$ cat src/rtl/line_fill_responder_pkg.sv
// Shared definitions for the line-fill responder: line geometry, beat index
// type and the FSM state encoding.
package line_fill_responder_pkg;

  localparam int OFFSET_LENGTH  = 5;
  localparam int WORDS_PER_LINE = 2 ** OFFSET_LENGTH;

  typedef logic [OFFSET_LENGTH-1:0] beat_idx_t;

  localparam beat_idx_t LAST_BEAT = beat_idx_t'(WORDS_PER_LINE - 1);

  typedef enum logic [1:0] {
    IDLE  = 2'd0,
    FETCH = 2'd1,
    DRAIN = 2'd2
  } lfr_state_e;

endpackage

$ cat src/rtl/line_fill_responder_if.sv
// Request (AR) and read-data (R) channels between the cache miss logic
// (master) and the line-fill responder (slave).
//
// Handshake: a transfer happens at the rising clk edge where valid and ready
// are both high. A source that raises valid keeps valid and its payload
// (araddr, or rdata/rlast) stable until that edge; ready may change freely.
interface line_fill_responder_if #(
  parameter int ADDR_WIDTH = 64,
  parameter int DATA_WIDTH = 64
);

  logic [ADDR_WIDTH-1:0] araddr;
  logic                  arvalid;
  logic                  arready;
  logic [DATA_WIDTH-1:0] rdata;
  logic                  rvalid;
  logic                  rready;
  logic                  rlast;

  modport master (
    output araddr, arvalid, rready,
    input  arready, rdata, rvalid, rlast
  );

  modport slave (
    input  araddr, arvalid, rready,
    output arready, rdata, rvalid, rlast
  );

endinterface

$ cat src/rtl/line_resp_skid.sv
// Two-entry FIFO holding returned SRAM words with their last-beat flag.
// slot0 is always the head, so the output is taken straight from a register.
module line_resp_skid #(
  parameter int W = 65
) (
  input  logic         clk,
  input  logic         reset,
  input  logic         push,
  input  logic [W-1:0] push_data,
  input  logic         pop,
  output logic [1:0]   count,
  output logic [W-1:0] head
);

  logic [W-1:0] slot0_q;
  logic [W-1:0] slot1_q;
  logic [1:0]   count_q;

  // Storage and occupancy; a push while full is prevented by the issuer.
  always_ff @(posedge clk or negedge reset) begin
    if (!reset) begin
      slot0_q <= '0;
      slot1_q <= '0;
      count_q <= 2'd0;
    end else begin
      unique case ({push, pop})
        2'b10: begin
          if (count_q == 2'd0) slot0_q <= push_data;
          else                 slot1_q <= push_data;
          count_q <= count_q + 2'd1;
        end
        2'b01: begin
          slot0_q <= slot1_q;
          count_q <= count_q - 2'd1;
        end
        2'b11: begin
          if (count_q == 2'd2) begin
            slot0_q <= slot1_q;
            slot1_q <= push_data;
          end else begin
            slot0_q <= push_data;
          end
        end
        default: ;
      endcase
    end
  end

  assign count = count_q;
  assign head  = slot0_q;

endmodule

$ cat src/rtl/line_fill_responder.sv
// Memory-side line-fill responder: accepts one line request, reads the line
// critical-word-first from a 1-cycle SRAM and returns it as a burst of beats.
module line_fill_responder
  import line_fill_responder_pkg::*;
#(
  parameter int DATA_WIDTH     = 64,
  parameter int ADDR_WIDTH     = 64,
  parameter int MEM_ADDR_WIDTH = 16
) (
  input  logic                      clk,
  input  logic                      reset,
  line_fill_responder_if.slave      bus,
  output logic                      mem_en,
  output logic [MEM_ADDR_WIDTH-1:0] mem_addr,
  input  logic [DATA_WIDTH-1:0]     mem_rdata,
  output lfr_state_e                dbg_state,
  output beat_idx_t                 dbg_beat
);

  localparam int BASE_W = MEM_ADDR_WIDTH - OFFSET_LENGTH;

  lfr_state_e          state_q, state_d;
  logic                arready_q;
  logic [BASE_W-1:0]   base_q;
  beat_idx_t           start_q;
  beat_idx_t           issue_cnt_q;
  beat_idx_t           beat_cnt_q;
  beat_idx_t           word_off;
  logic                inflight_q;
  logic                inflight_last_q;
  logic                ar_hs;
  logic                pop;
  logic                issue_ok;
  logic                last_issue;
  logic [1:0]          buf_count;
  logic [DATA_WIDTH:0] head;
  logic [2:0]          occ_next;
  logic                addr_hi_unused;

  // Request bits above the SRAM range are dropped by truncation.
  assign addr_hi_unused = ^bus.araddr[ADDR_WIDTH-1:MEM_ADDR_WIDTH];

  assign ar_hs      = bus.arvalid & arready_q;
  assign pop        = bus.rvalid & bus.rready;
  // Buffer plus in-flight read after this cycle's pop; below 2 leaves room.
  assign occ_next   = {1'b0, buf_count} + {2'b00, inflight_q} - {2'b00, pop};
  assign issue_ok   = (occ_next < 3'd2);
  assign last_issue = (issue_cnt_q == LAST_BEAT);
  // Offset wraps inside the line and never carries into the base.
  assign word_off   = start_q + issue_cnt_q;
  assign mem_addr   = {base_q, word_off};

  // State register.
  always_ff @(posedge clk or negedge reset) begin
    if (!reset) state_q <= IDLE;
    else        state_q <= state_d;
  end

  // Next state and SRAM read strobe.
  always_comb begin
    state_d = state_q;
    mem_en  = 1'b0;
    unique case (state_q)
      IDLE: begin
        if (ar_hs) state_d = FETCH;
      end
      FETCH: begin
        if (issue_ok) begin
          mem_en = 1'b1;
          if (last_issue) state_d = DRAIN;
        end
      end
      DRAIN: begin
        if (pop && bus.rlast) state_d = IDLE;
      end
      default: state_d = IDLE;
    endcase
  end

  // Request capture, issue/beat counters and the in-flight read tracker.
  always_ff @(posedge clk or negedge reset) begin
    if (!reset) begin
      arready_q       <= 1'b0;
      base_q          <= '0;
      start_q         <= '0;
      issue_cnt_q     <= '0;
      beat_cnt_q      <= '0;
      inflight_q      <= 1'b0;
      inflight_last_q <= 1'b0;
    end else begin
      // Registered so it is low in reset and only rises one edge after the
      // rlast handshake.
      arready_q <= (state_d == IDLE);
      if (ar_hs) begin
        base_q      <= bus.araddr[MEM_ADDR_WIDTH-1:OFFSET_LENGTH];
        start_q     <= bus.araddr[OFFSET_LENGTH-1:0];
        issue_cnt_q <= '0;
        beat_cnt_q  <= '0;
      end else begin
        if (mem_en) issue_cnt_q <= issue_cnt_q + 1'b1;
        if (pop)    beat_cnt_q  <= beat_cnt_q + 1'b1;
      end
      inflight_q      <= mem_en;
      inflight_last_q <= mem_en & last_issue;
    end
  end

  line_resp_skid #(
    .W(DATA_WIDTH + 1)
  ) u_skid (
    .clk       (clk),
    .reset     (reset),
    .push      (inflight_q),
    .push_data ({mem_rdata, inflight_last_q}),
    .pop       (pop),
    .count     (buf_count),
    .head      (head)
  );

  assign bus.arready = arready_q;
  assign bus.rvalid  = (buf_count != 2'd0);
  assign bus.rdata   = head[DATA_WIDTH:1];
  assign bus.rlast   = head[0] & bus.rvalid;

  assign dbg_state = state_q;
  assign dbg_beat  = beat_cnt_q;

endmodule
$ cat src/flat_wrapper.sv
// flat-port wrapper written by rule: the top's interface ports become plain ports
module line_fill_responder_flat import line_fill_responder_pkg::*;
#(
  parameter int DATA_WIDTH     = 64,
  parameter int ADDR_WIDTH     = 64,
  parameter int MEM_ADDR_WIDTH = 16
)
  (clk, reset, mem_en, mem_addr, mem_rdata, dbg_state, dbg_beat, bus_araddr, bus_arvalid, bus_rready, bus_arready, bus_rdata, bus_rvalid, bus_rlast);
  line_fill_responder_if #(.ADDR_WIDTH(ADDR_WIDTH), .DATA_WIDTH(DATA_WIDTH)) bus_i ();
  input  logic clk;
  input  logic reset;
  output logic mem_en;
  output logic [MEM_ADDR_WIDTH-1:0] mem_addr;
  input  logic [DATA_WIDTH-1:0] mem_rdata;
  output lfr_state_e dbg_state;
  output beat_idx_t dbg_beat;
  input wire logic [$bits(bus_i.araddr)-1:0] bus_araddr;
  input wire logic [$bits(bus_i.arvalid)-1:0] bus_arvalid;
  input wire logic [$bits(bus_i.rready)-1:0] bus_rready;
  output wire logic [$bits(bus_i.arready)-1:0] bus_arready;
  output wire logic [$bits(bus_i.rdata)-1:0] bus_rdata;
  output wire logic [$bits(bus_i.rvalid)-1:0] bus_rvalid;
  output wire logic [$bits(bus_i.rlast)-1:0] bus_rlast;
  assign bus_i.araddr = bus_araddr;
  assign bus_i.arvalid = bus_arvalid;
  assign bus_i.rready = bus_rready;
  assign bus_arready = bus_i.arready;
  assign bus_rdata = bus_i.rdata;
  assign bus_rvalid = bus_i.rvalid;
  assign bus_rlast = bus_i.rlast;
  line_fill_responder #(.DATA_WIDTH(DATA_WIDTH), .ADDR_WIDTH(ADDR_WIDTH), .MEM_ADDR_WIDTH(MEM_ADDR_WIDTH)) u_core (.clk(clk), .reset(reset), .bus(bus_i), .mem_en(mem_en), .mem_addr(mem_addr), .mem_rdata(mem_rdata), .dbg_state(dbg_state), .dbg_beat(dbg_beat));
endmodule
$ cat config.mk
export PLATFORM = asap7
export DESIGN_NAME = line_fill_responder_flat
export DESIGN_NICKNAME = d
export VERILOG_FILES = /design/src/rtl/line_fill_responder_pkg.sv /design/src/rtl/line_fill_responder_if.sv /design/src/rtl/line_resp_skid.sv /design/src/rtl/line_fill_responder.sv /design/src/flat_wrapper.sv
export SDC_FILE = /design/constraint.sdc
export NUM_CORES = 1
export LEC_CHECK = 0
export ABC_CLOCK_PERIOD_IN_PS = 330
export BUFFER_PORTS_ARGS = -buffer_cell BUFx4_ASAP7_75t_R
export CELL_PAD_IN_SITES_DETAIL_PLACEMENT = 1
export CELL_PAD_IN_SITES_GLOBAL_PLACEMENT = 2
export CORE_ASPECT_RATIO = 0.5
export CORE_MARGIN = 1
export CORE_UTILIZATION = 37
export CORNER = TC
export CTS_BUF_LIST = BUFx8_ASAP7_75t_R
export CTS_CLUSTER_DIAMETER = 10
export DETAILED_ROUTE_END_ITERATION = 10
export GPL_TIMING_DRIVEN = 0
export PLACE_DENSITY = 0.91
export SYNTH_ARGS = -nofsm -noshare
export SYNTH_HDL_FRONTEND = slang
export SYNTH_SLANG_ARGS = --single-unit
$ cat constraint.sdc
# times in ps, capacitances in fF
create_clock -name clk -period 330 [get_ports clk]
set_input_delay 33 -clock clk [delete_from_list [all_inputs] [get_ports clk]]
set_output_delay 33 -clock clk [all_outputs]
set_load 2 [all_outputs]
# Word level (Yosys, flattened, before mapping)
# Cells that the tools add are included.
# totals
word_cells,63
mem_bits_ro,0
latchBits,0
out_inout_bits,91
inputBits,132
ff_bits,163
ramBits,0
n_memories,0
# op_classes
mux,18
n_mul,0
addsub,7
n_eq_ne,10
bitwise,4
magnitude_cmp,1
n_shift,0
div_mod_pow,0
n_reduce_logical,12
# ops
operator,count
two-way mux 65 bit,4
case mux 65 bit (3 select lines),1
case mux 65 bit (2 select lines),1
two-way mux 5 bit,4
"adder 5 x 1 -> 5 bit, second input constant",2
nonzero test 2 bit,5
"equality test 2 bit, second input constant",4
two-way mux 2 bit,4
logical NOT 2 bit,3
"inequality test 2 bit, second input constant",3
case mux 2 bit (3 select lines),1
adder 5 bit,1
"equality test 5 bit, second input constant",1
AND 1 bit,4
"equality test 2 x 1 -> 1 bit, second input constant",2
case mux 2 bit (2 select lines),1
adder 2 x 1 -> 3 bit,1
"< comparator 3 x 2 -> 1 bit, second input constant",1
AND reduction 3 bit,1
nonzero test 3 bit,1
subtractor 3 x 1 -> 3 bit,1
"adder 2 x 1 -> 2 bit, second input constant",1
two-way mux 1 bit,2
AND reduction 2 bit,1
other kinds (2),2

# Depth between registers and ports, before layout
# Gate-level depths: netlist (run 1).
# depth
ltp_word,8
depth_mapped,8
mapped_depth_nobuf,7

# Modules after synthesis
# A second synthesis (run 1) with hierarchy kept.
# hier_totals
cells_unflattened,825
hier_area_um2,123.478
# modules_own_cells
module,seq_area_each_um2,cells_per_inst,area_per_inst_um2,n_inst
line_resp_skid,50.039,662,100.208,1
line_fill_responder,11.751,163,23.270,1

# Worst setup path after synthesis (run 1)
# Ideal clock, no wire load.
# synth_timing
path_type,register -> output
start,register u_core.issue_cnt_q[0]
end,output mem_addr[4]
n_path_buf,1
setup_slack_ps,41.6
path_stages_with_launch,9
t_required_ps,297.0
t_arrival_ps,255.4
path_cell_list,DFFASRHQNx1 > BUFx6f > NOR2x1 > FAx1 > INVx1 > FAx1 > FAx1 > XNOR2x2 > XNOR2x2
# synth_between
elab_chain_len,1
# synth_rtl
item,line_no,source
start: declaration,line_fill_responder.sv:26,beat_idx_t issue_cnt_q;
start signal: assignment,line_fill_responder.sv:100,if (mem_en) issue_cnt_q <= issue_cnt_q + 1'b1;
adder 5 bit,line_fill_responder.sv:50,assign word_off = start_q + issue_cnt_q;
end: declaration,flat_wrapper.sv:13,output logic [MEM_ADDR_WIDTH-1:0] mem_addr;
# Every way passes these cells.

# Final worst setup path (run 1)
# Same ends and word-level chain as after synthesis.

==> impl_metrics.csv, run 1 <==
group,metric,value,unit
drt,via_per_inst,6.47,
final_layout,nNetsFinal,1433,
cts,clock_path_buffers,2,
drt,m4WireLength,166,um
cts,cts.sinks,163,
drt,drt_drc_violations_left,0,
placed_design,dpl-instance-area,156,um2
final_layout,utilization,0.477,
final_layout,n_antenna_cell,0,
setup_path,worstPathMaxFanout,2,
setup_path,slowest_stage,"DFFASRHQNx1",
drt,wl,3.01,mm
setup_path,arrival,349,ps
yosys,synth_warnings,1,
final_layout,finalNonFillerCells,1431,
final_layout,drive_gt1_frac,0.431,
final_layout,final_area,162,um2
placed_design,dpl.hpwl,2.23,mm
drt,m3WireLength,1.55,mm
global_routing,grt_pass1_vias,9493,
global_routing,overflow,0,
setup_path,reg2reg_from,"u_core.inflight_q$_DFF_PN0_",
global_routing,grt_pass1_wl,4.76,mm
drt,avgRoutedWirePerCell,2.10,um
yosys,ys_ff_latch,163,
sta,fin_worst_skew,4.51,ps
setup_path,crit_type,"flop to primary output",
yosys,synth_seq_area_share,0.487,
global_routing,grt_max_degree,67,
setup_path,cp_common_cell,"FAx1",
status,violations,"setup timing",
yosys,yosys.area.top_type,"DFFASRHQNx1",
cts,path_clk_slew,17,ps
floorplan,coreArea,339,um2
floorplan,start_util,0.375,
placed_design,io_buffers,173,
power,power.density,23300,nW/um2
yosys,synthTopCellsByArea,"DFFASRHQNx1 49%, AO21x1 10%, OA211x2 6.2%, BUFx2 5.6%, INVx1 5.3%",
sta,slew_viol_final,0,
floorplan,boundaryPins,223,
sta,timing.fmax,2.62,GHz
power,ir_worst_vdd,5.79,mV
sta,min_period,382,ps
final_layout,area.growth.synth_to_final,27.3,%
sta,rsz0062_at_grt,"true",
sta,post-route-period-util,1.16,
setup_path,rr_endpoint,"u_core.u_skid.slot1_q[42]$_DFFE_PN0P_",
cts,cts-root-buf,"BUFx8",
setup_path,slowest_delay,59,ps
cts,clk_latency,65,ps
drt,drt_iter0_markers,188,
setup_path,critical_path_required,297,ps
power,p_total,3760,uW
drt,wirelength_m2,1.09,mm
cts,htreeDepth,4,
placed_design,gp_routability_congestion,0.551,
run,maxCapViolations,0,
setup_path,r2r_cells,6,
sta,hold_viol_final,0,
drt,vias,9263,
drt,dr.pass1.iters,4,
yosys,avgSynthCellArea,0.136,um2
floorplan,die_h,15.1,um
cts,cts_buffers,17,
floorplan,die_x,28.2,um
setup_path,r2r_setup_slack,34,ps
yosys,syn_inst,931,
setup_path,start_kind,"flop",
cts,cts_tree,"done",
floorplan,rows,48,
status,status,"finished with violations",
setup_path,cp_cell_sequence,"BUFx6f > NOR2x2 > FAx1 > INVx1 > FAx1 > FAx1 > XNOR2x2 > XNOR2x2 > BUFx6f",
global_routing,grt_use_total,0.0876,
power,leakage,0.121,uW
sta,slew_headroom,0.538,
min_path,hp-class,"primary input to asynchronous set/reset pin",
setup_path,endpoint_kind,"primary output",
sta,tightestPinTransition,148,ps
yosys,ys_types,31,
sta,hold_ws,4.50,ps
drt,ant_nets,0,
yosys,yosysTopAreaCellShare,0.487,
placed_design,place_inst,1389,
sta,final-setup-viol-count,2,
floorplan,dieArea,426,um2
yosys,syn_area,127,um2
sta,timing.final.ws_setup,-51.9,ps
-- per-layer routing --
| layer | track usage | vias to the layer above | part of all wire |
|---|---|---|---|
| M6 | 0 | 0 | 0 |
| M2 | 0.183 | 5168 | 0.36 |
| M1 | - | 3471 | - |
| M4 | 0.0207 | 177 | 0.055 |
| M7 | 0 | - | 0 |
| M3 | 0.185 | 445 | 0.52 |
| M5 | 0.0386 | 2 | 0.065 |
-- layout by cell type, fill, tap and decap left out, types with 3 or more instances in the layout --
cell type / netlist / routed
AND2x2: 72 / 72
AND3x1: 18 / 18
AO21x1: 147 / 147
AOI21x1: 3 / 3
BUFx12f: 4 / 4
BUFx2: 98 / 104
BUFx3: 14 / 19
BUFx4: 0 / 169
BUFx4f: 2 / 3
BUFx6f: 11 / 12
BUFx8: 0 / 23
DFFASRHQNx1: 163 / 163
FAx1: 3 / 3
INVx1: 155 / 160
NAND2x1: 68 / 68
NOR2x1: 5 / 4
NOR2x2: 2 / 3
OA211x2: 67 / 67
OA21x2: 66 / 66
OAI21x1: 4 / 4
OR2x2: 3 / 3
OR3x1: 4 / 4
OR4x1: 3 / 3
TIEHIx1: 1 / 163
XNOR2x2: 6 / 6
XOR2x2: 3 / 3
-- worst max path at each step --
stage	startpoint	to	slack (ps)	depth (start not counted)
2_1_floorplan	u_core.issue_cnt_q[0]$_DFFE_PN0P_	mem_addr[4]	42	8
3_3_place_gp	u_core.issue_cnt_q[0]$_DFFE_PN0P_	mem_addr[4]	6	9
3_5_place_dp	u_core.issue_cnt_q[0]$_DFFE_PN0P_	mem_addr[4]	7	9
4_1_cts	u_core.issue_cnt_q[0]$_DFFE_PN0P_	mem_addr[4]	-61	9
5_1_grt	u_core.issue_cnt_q[0]$_DFFE_PN0P_	mem_addr[4]	-69	9
6_report	u_core.issue_cnt_q[0]$_DFFE_PN0P_	mem_addr[4]	-52	9
-- synth_stat cells (all sizes together) --
cell         n
AND3        18
XOR2         3
XNOR2        7
AO21       147
BUF        129
INV        156
AOI211       2
AND2        73
NOR3         1
OR4          3
OA21        66
OAI21        4
NOR2         7
NAND2       70
OA211       67
AND5         1
OR2          3
OR3          4
FA           3
DFFASRHQN  163
TIEHI        1
AOI21        3
-- power breakdown --
group | internal (uW) | switching [uW] | total (uW)
combinational | 1170 | 973 | 2140
clock | 240 | 206 | 446
sequential | 1020 | 154 | 1170
-- cell families after synthesis --
logic type,synth area share
AND/OR/NAND/NOR,0.127
AO/OA/AOI/OAI,0.225
XOR/XNOR,0.0127
flip-flops,0.487
adder cells (fa/ha/maj),0.00482
buffers and inverters,0.143
other,0.000345
-- metrics by stage --
step / setup TNS [ps] / setup slack (ps)
2_1_floorplan: 0 / 41.6
3_3_place_gp: 0 / 6.44
3_5_place_dp: 0 / 6.67
4_1_cts: -93.1 / -60.7
5_1_grt: -120 / -69.1
6_report: -71.5 / -51.9
-- final cells by class --
type	count	area, um2
fillers	2260	177
flip-flops and latches	163	61.8
multi-input cells	482	47.0
repair buffers	186	19.5
plain buffers	129	11.3
tie cells	163	7.13
inverters	156	6.85
clock buffers	23	4.02
well taps	121	3.53
clock inverters	8	0.437
-- critical path, delay by kind of cell (launching register included) --
family / cells / cell delay (ps)
XOR/XNOR: 2 / 71
buffers and inverters: 3 / 58
adder cells (fa/ha/maj): 3 / 84
flip-flops: 1 / 59
AND/OR/NAND/NOR: 1 / 9
-- flip-flops by register name, summed over array words and instances (netlist names) --
name                    count
u_core.u_skid.count         2
u_core.bus.arready          1
u_core.inflight_last_q      1
u_core.issue_cnt_q          5
u_core.dbg_state            2
u_core.u_skid.head         65
u_core.dbg_beat             5
u_core.u_skid.slot1_q      65
u_core.start_q              5
u_core.inflight_q           1
u_core.base_q              11
-- repair_timing --
item	4_1_cts	5_1_grt
endpoints found under the hold margin	37	0
setup endpoints to repair	3	4
hold buffers	6	0
setup buffers	2	3
resized for setup	5	0
pin swaps	5	5
Note: power is estimated with default switching activity, not from simulation.
==> run 2, diff against run 1 <==
Settings changed: CORE_ASPECT_RATIO 0.5 to 1.1, CORE_MARGIN 1 to default.
==> run 2 against run 1 <==
The flow still finishes with violations (setup timing). Design area about the same. Worst setup slack barely moved. Non-clock buffer count fell by 2. Total power fell by 1.6%. Global-route usage down 0.16 points. Via count is 3.6% lower. Clock-buffer cell count down 6. Combinational power is essentially flat. Critical path depth unchanged. Utilization grew 0.13 points. Critical path type unchanged. Critical endpoint unchanged. Largest power group unchanged.
==> impl_metrics.csv, run 2 (synthesis results as in run 1) <==
group,metric,value,unit
cts,cts.sinks,163,
setup_path,cp_common_cell,"FAx1",
setup_path,r2r_setup_slack,42,ps
setup_path,endpoint_kind,"primary output",
floorplan,rows,71,
cts,path_clk_slew,19,ps
setup_path,r2r_cells,8,
drt,avgRoutedWirePerCell,2.01,um
power,pwr-share-clk,0.110,
sta,timing.final.ws_setup,-51.9,ps
final_layout,utilization,0.478,
power,seqPwrFrac,0.316,
power,power_frac_comb,0.574,
sta,min_period,382,ps
placed_design,gp_routability_congestion,0.528,
drt,drt_drc_violations_left,0,
setup_path,cp.depth,9,
placed_design,io_buffers,173,
final_layout,final_cell_mix,"169 x BUFx4, 163 x DFFASRHQNx1, 163 x TIEHIx1",
sta,slew_headroom,0.402,
cts,cts_buffers,17,
drt,wl,2.91,mm
setup_path,arrival,349,ps
setup_path,cp-endpoint,"mem_addr[4]",
global_routing,overflow,0,
power,leakage,0.120,uW
sta,hold_viol_final,0,
setup_path,reg2reg_from,"u_core.issue_cnt_q[0]$_DFFE_PN0P_",
setup_path,start_kind,"flop",
placed_design,dpl.hpwl,2.13,mm
cts,clock_path_buffers,2,
placed_design,dp_slack,5.51,ps
sta,rsz0062_at_grt,"true",
cts,clk_latency,65,ps
status,violations,"setup timing",
setup_path,startpoint,"u_core.issue_cnt_q[0]$_DFFE_PN0P_",
min_path,hp-class,"primary input to asynchronous set/reset pin",
floorplan,start_util,0.376,
sta,final-setup-viol-count,2,
cts,cts-root-buf,"BUFx8",
floorplan,die_h,21.4,um
setup_path,cp_cell_sequence,"BUFx6f > NOR2x2 > FAx1 > INVx1 > FAx1 > FAx1 > XNOR2x2 > XNOR2x2 > BUFx6f",
setup_path,cpLargestDelayFamily,"adder cells",
global_routing,grt_use_total,0.0860,
final_layout,final_common_cell,"BUFx4",
final_layout,drive_gt1_frac,0.431,
power,power.density,22900,nW/um2
setup_path,cp_num_buf_inv,3,
setup_path,rr_endpoint,"u_core.bus.arready$_DFF_PN0_",
sta,post-route-period-util,1.16,
setup_path,slowest_delay,61,ps
sta,fin_worst_skew,5.25,ps
cts,cts_tree,"done",
floorplan,boundaryPins,223,
drt,vias,8930,
power,netSwitchingFraction,0.359,
floorplan,die_x,19.7,um
global_routing,grt_pass1_wl,4.63,mm
final_layout,area.growth.synth_to_final,27.2,%
setup_path,worstPathMaxFanout,2,
sta,tns,-74.6,ps
setup_path,critical_path_required,297,ps
cts,htreeDepth,4,
global_routing,grt_pass1_vias,8821,
drt,drt_iter0_markers,173,
drt,ant_nets,0,
sta,slew_viol_final,0,
floorplan,coreArea,337,um2
power,ir_worst_vdd,5.36,mV
final_layout,nNetsFinal,1431,
power,p_int,2370,uW
sta,timing.fmax,2.62,GHz
drt,dr.pass1.iters,3,
power,switchingPower,1330,uW
floorplan,dieArea,421,um2
sta,tightestPinTransition,191,ps
final_layout,n_antenna_cell,0,
run,maxCapViolations,0,
status,status,"finished with violations",
drt,via_per_inst,6.16,
final_layout,filler_cell_count,2272,
setup_path,crit_type,"flop to primary output",
setup_path,slowest_stage,"DFFASRHQNx1",
global_routing,grt_max_degree,67,
## run 2: changes by cell type in the layout (fill, tap and decap cells not counted)
cell,previous run,this run
BUFx8,23,17
INVx3,2,6
BUFx3,19,17
INVx4,1,3
INVx1,160,159
INVx2,1,0
INVx5,0,1
## run 2: final cells by class
type / count / area (um2) / share of cell area
Buffer: 129 / 11.3 / 0.0697
Clock buffer: 17 / 2.97 / 0.0184
Clock inverter: 13 / 0.904 / 0.00560
Inverter: 156 / 6.85 / 0.0425
Multi-Input combinational cell: 482 / 47.0 / 0.291
Sequential cell: 163 / 61.8 / 0.383
Tap cell: 142 / 4.14 / 0.0257
Tie cell: 163 / 7.13 / 0.0442
Timing Repair Buffer: 184 / 19.3 / 0.120
## run 2: repair_timing
action / CTS / global route
resized for setup: 5 / 0
setup buffers: 3 / 0
pin swaps: 4 / 1
hold buffers: 6 / 0
endpoints found under the setup margin: 3 / 3
hold endpoints to repair: 45 / 0
## run 2: metrics by stage
step | total power [uW] | cells | hold WS (ps) | area (um2)
2_1_floorplan | 2770 | 1093 | 11.8 | 134
3_3_place_gp | 3300 | 1408 | 56.8 | 156
3_5_place_dp | 3330 | 1410 | 48.6 | 157
4_1_cts | 3730 | 1449 | 1.77 | 161
5_1_grt | 3850 | 1449 | 0.899 | 161
6_report | 3700 | 1449 | 4.08 | 161
## run 2: routing by layer
| metal | routed length [um] | vias to the layer above | track usage |
|---|---|---|---|
| M7 | 0 | - | 0 |
| M6 | 0 | 0 | 0 |
| M5 | 94 | 0 | 0.0231 |
| M4 | 244 | 94 | 0.0300 |
| M3 | 1460 | 406 | 0.179 |
| M2 | 1110 | 4965 | 0.188 |
| M1 | - | 3465 | - |
## run 2: how the worst min path moves through the flow
stage | start | endpoint | slack [ps]
final | reset | u_core.u_skid.head[49]$_DFFE_PN0P_ | 4
after global routing | reset | u_core.u_skid.slot1_q[49]$_DFFE_PN0P_ | 0.9
after CTS | bus_araddr[10] | u_core.base_q[5]$_DFFE_PN0P_ | 2
after detailed placement | reset | u_core.u_skid.head[59]$_DFFE_PN0P_ | 49
after global placement | u_core.u_skid.slot1_q[0]$_DFFE_PN0P_ | u_core.u_skid.slot1_q[0]$_DFFE_PN0P_ | 57
after floorplan | reset | u_core.base_q[0]$_DFFE_PN0P_ | 12
## run 2: worst register-to-register path: stages (launching register included)
cell         delay [ps]
DFFASRHQNx1          62
BUFx6f               24
BUFx3                22
OR4x1                38
OR2x2                29
OR3x1                30
OA211x2              37
BUFx4f               21
NOR2x2               10
## run 2: power groups by stage
stage | combinational [uW] | clock (uW) | sequential (uW)
after floorplan | 1590 | 0 | 1180
after global placement | 2110 | 0 | 1190
after detailed placement | 2130 | 0 | 1200
after CTS | 2150 | 414 | 1170
after global routing | 2240 | 430 | 1190
final | 2120 | 407 | 1170
==> run 3, diff against run 2 <==
Settings changed: ABC_AREA from default to 1, CORE_UTILIZATION 37 to 36, PLACE_DENSITY 0.91 to 0.9.
==> run 3 against run 2 <==
The run still ends with setup timing unresolved. Global-route usage fell by 0.56 points. Worst setup slack better by 10 ps. Synthesized cell count grew 8.2%. Non-clock buffer count is 53 higher. Via count increased by 0.93%. First-iteration DRC count fell by 42%. Maximum frequency increased by 2.7%. Highest routed layer unchanged. Clock skew shrank 0.60 ps.
==> impl_metrics.csv, run 3 <==
group,metric,value,unit
status,status,"finished with violations",
status,violations,"setup timing",
cts,cts_buffers,17,
min_path,min-delay-start,"bus_araddr[1]",
yosys,synth_warnings,1,
placed_design,dpl-instance-area,162,um2
floorplan,die_x,20.2,um
final_layout,drive_gt1_frac,0.334,
cts,clk_latency,66,ps
drt,vias,9013,
min_path,hold_depth,3,
sta,min_period,372,ps
setup_path,critical_path_required,297,ps
placed_design,dp_slack,8.22,ps
drt,avgRoutedWirePerCell,1.75,um
floorplan,coreArea,364,um2
sta,rsz0062_at_grt,"true",
yosys,ys_ff_latch,163,
floorplan,boundaryPins,223,
yosys,ys_types,27,
sta,slew_viol_final,0,
floorplan,die_h,22.1,um
floorplan,start_util,0.363,
floorplan,dieArea,447,um2
sta,timing.fmax,2.69,GHz
sta,post-route-period-util,1.13,
global_routing,overflow,0,
final_layout,n_antenna_cell,0,
final_layout,area.growth.synth_to_final,31.6,%
yosys,avgSynthCellArea,0.131,um2
sta,hold_ws,5.35,ps
sta,tightestPinTransition,117,ps
yosys,synth_ff_type,"DFFASRHQNx1",
drt,m4WireLength,222,um
yosys,syn_inst,1007,
final_layout,final_common_cell,"INVx1",
drt,wl,2.81,mm
yosys,yosys.area.top_type,"DFFASRHQNx1",
setup_path,crit_type,"flop to primary output",
setup_path,reg2reg_from,"u_core.u_skid.count[1]$_DFFE_PN0P_",
drt,wirelength_m2,1.07,mm
setup_path,arrival,339,ps
final_layout,nNetsFinal,1577,
yosys,synth_most_common_cell,"INVx1",
sta,tns,-52.6,ps
drt,highest_layer,"M5",
yosys,async_flop_share,1.00,
yosys,synth_seq_area_share,0.469,
yosys,synth_common_cells,"231 x INVx1, 163 x DFFASRHQNx1, 144 x NAND2x1, 81 x BUFx2, 80 x NOR2x1",
setup_path,r2r_setup_slack,44,ps
placed_design,io_buffers,174,
global_routing,grt_use_total,0.0804,
floorplan,rows,74,
power,ir_worst_vdd,5.31,mV
setup_path,endpoint_kind,"primary output",
cts,htreeDepth,4,
sta,fin_worst_skew,4.65,ps
setup_path,r2r_cells,8,
drt,ant_nets,0,
final_layout,final_area,173,um2
drt,dr.pass1.iters,3,
power,leakage,0.120,uW
setup_path,rr_endpoint,"u_core.u_skid.head[14]$_DFFE_PN0P_",
setup_path,worstPathMaxFanout,2,
yosys,yosysTopAreaCellShare,0.469,
placed_design,gp_routability_congestion,0.537,
final_layout,final_cell_mix,"230 x INVx1, 170 x BUFx4, 163 x DFFASRHQNx1, 163 x TIEHIx1, 153 x BUFx2",
placed_design,dpl.hpwl,2.10,mm
setup_path,start_kind,"flop",
cts,cts_tree,"done",
global_routing,grt_pass1_vias,9202,
drt,m3WireLength,1.43,mm
global_routing,grt_pass1_wl,4.56,mm
yosys,syn_area,132,um2
global_routing,grt_max_degree,68,
drt,drt_drc_violations_left,0,
sta,slew_headroom,0.636,
cts,clock_path_buffers,2,
sta,final-setup-viol-count,2,
cts,cts-root-buf,"BUFx8",
cts,cts.sinks,163,
final_layout,utilization,0.477,
cts,path_clk_slew,21,ps
min_path,hp-class,"primary input to flop",
sta,hold_viol_final,0,
min_path,min_to,"u_core.start_q[1]$_DFFE_PN0P_",
drt,via_per_inst,5.62,
yosys,synthTopCellsByArea,"DFFASRHQNx1 47%, NAND2x1 9.6%, INVx1 7.7%, AOI21x1 6.5%, OAI21x1 6.4%",
drt,drt_iter0_markers,100,
run,maxCapViolations,0,
sta,timing.final.ws_setup,-41.8,ps
power,power.density,22000,nW/um2
-- run 3: changes by cell type in the layout (fill, tap and decap cells not counted), sizes merged, moves of 68 or more --
cell	change
AO21	-126
NAND2	+76
NOR2	+73
INV	+72
AOI21	+70
OAI21	+68
-- run 3: worst max-delay path: stages (launching register included) --
cell         delay (ps)
DFFASRHQNx1          64
NOR2x1               20
FAx1                 23
INVx1                17
FAx1                 32
FAx1                 28
XOR2x2               41
XOR2x2               28
BUFx6f               18
-- run 3: cell families after synthesis --
group	count (synthesis)	synth area share
other	1	0.000332
XOR/XNOR	8	0.00973
adder cells (fa/ha/maj)	3	0.00464
AO/OA/AOI/OAI	233	0.195
AND/OR/NAND/NOR	255	0.171
flip-flops	163	0.469
buffers and inverters	344	0.150
-- run 3: metrics by stage --
| step | std cells | power, uW |
|---|---|---|
| 3_3_place_gp | 1491 | 3340 |
| 4_1_cts | 1600 | 3870 |
| 6_report | 1603 | 3820 |
| 2_1_floorplan | 1169 | 2810 |
| 5_1_grt | 1603 | 4000 |
| 3_5_place_dp | 1493 | 3370 |
-- run 3: cell type report --
| class | instances | area [um2] |
|---|---|---|
| Clock inverter | 14 | 2.49 |
| Tie cell | 163 | 7.13 |
| Buffer | 112 | 9.64 |
| Inverter | 232 | 10.2 |
| Tap cell | 148 | 4.32 |
| Clock buffer | 18 | 3.15 |
| Sequential cell | 163 | 61.8 |
| Timing Repair Buffer | 254 | 24.5 |
| Fill cell | 2483 | 190 |
| Multi-Input combinational cell | 499 | 50.3 |
-- run 3: how the worst max path moves through the flow --
stage | start | slack, ps | endpoint | depth (start not counted)
2_1_floorplan | u_core.issue_cnt_q[0]$_DFFE_PN0P_ | 44 | mem_addr[4] | 7
3_3_place_gp | u_core.issue_cnt_q[1]$_DFFE_PN0P_ | 10 | mem_addr[4] | 8
3_5_place_dp | u_core.issue_cnt_q[0]$_DFFE_PN0P_ | 8 | mem_addr[4] | 8
4_1_cts | u_core.start_q[0]$_DFFE_PN0P_ | -47 | mem_addr[4] | 8
5_1_grt | u_core.start_q[0]$_DFFE_PN0P_ | -58 | mem_addr[4] | 8
6_report | u_core.start_q[0]$_DFFE_PN0P_ | -42 | mem_addr[4] | 8
-- run 3: what timing repair did --
item,in CTS,in global routing
pin swaps,1,1
gates resized for setup,4,2
setup buffers,5,1
setup endpoints to repair,4,4
endpoints found under the hold margin,121,2
hold buffers,70,2
-- run 3: power breakdown --
part,internal [uW],switching (uW)
combinational,1020,1160
sequential,1020,155
clock,211,249
total,2260,1570
-- run 3: layer usage --
layer,up-vias,track usage
M6,0,0
M4,93,0.0327
M2,4947,0.167
M1,3646,-
M7,-,0
M3,327,0.171
M5,0,0.0219
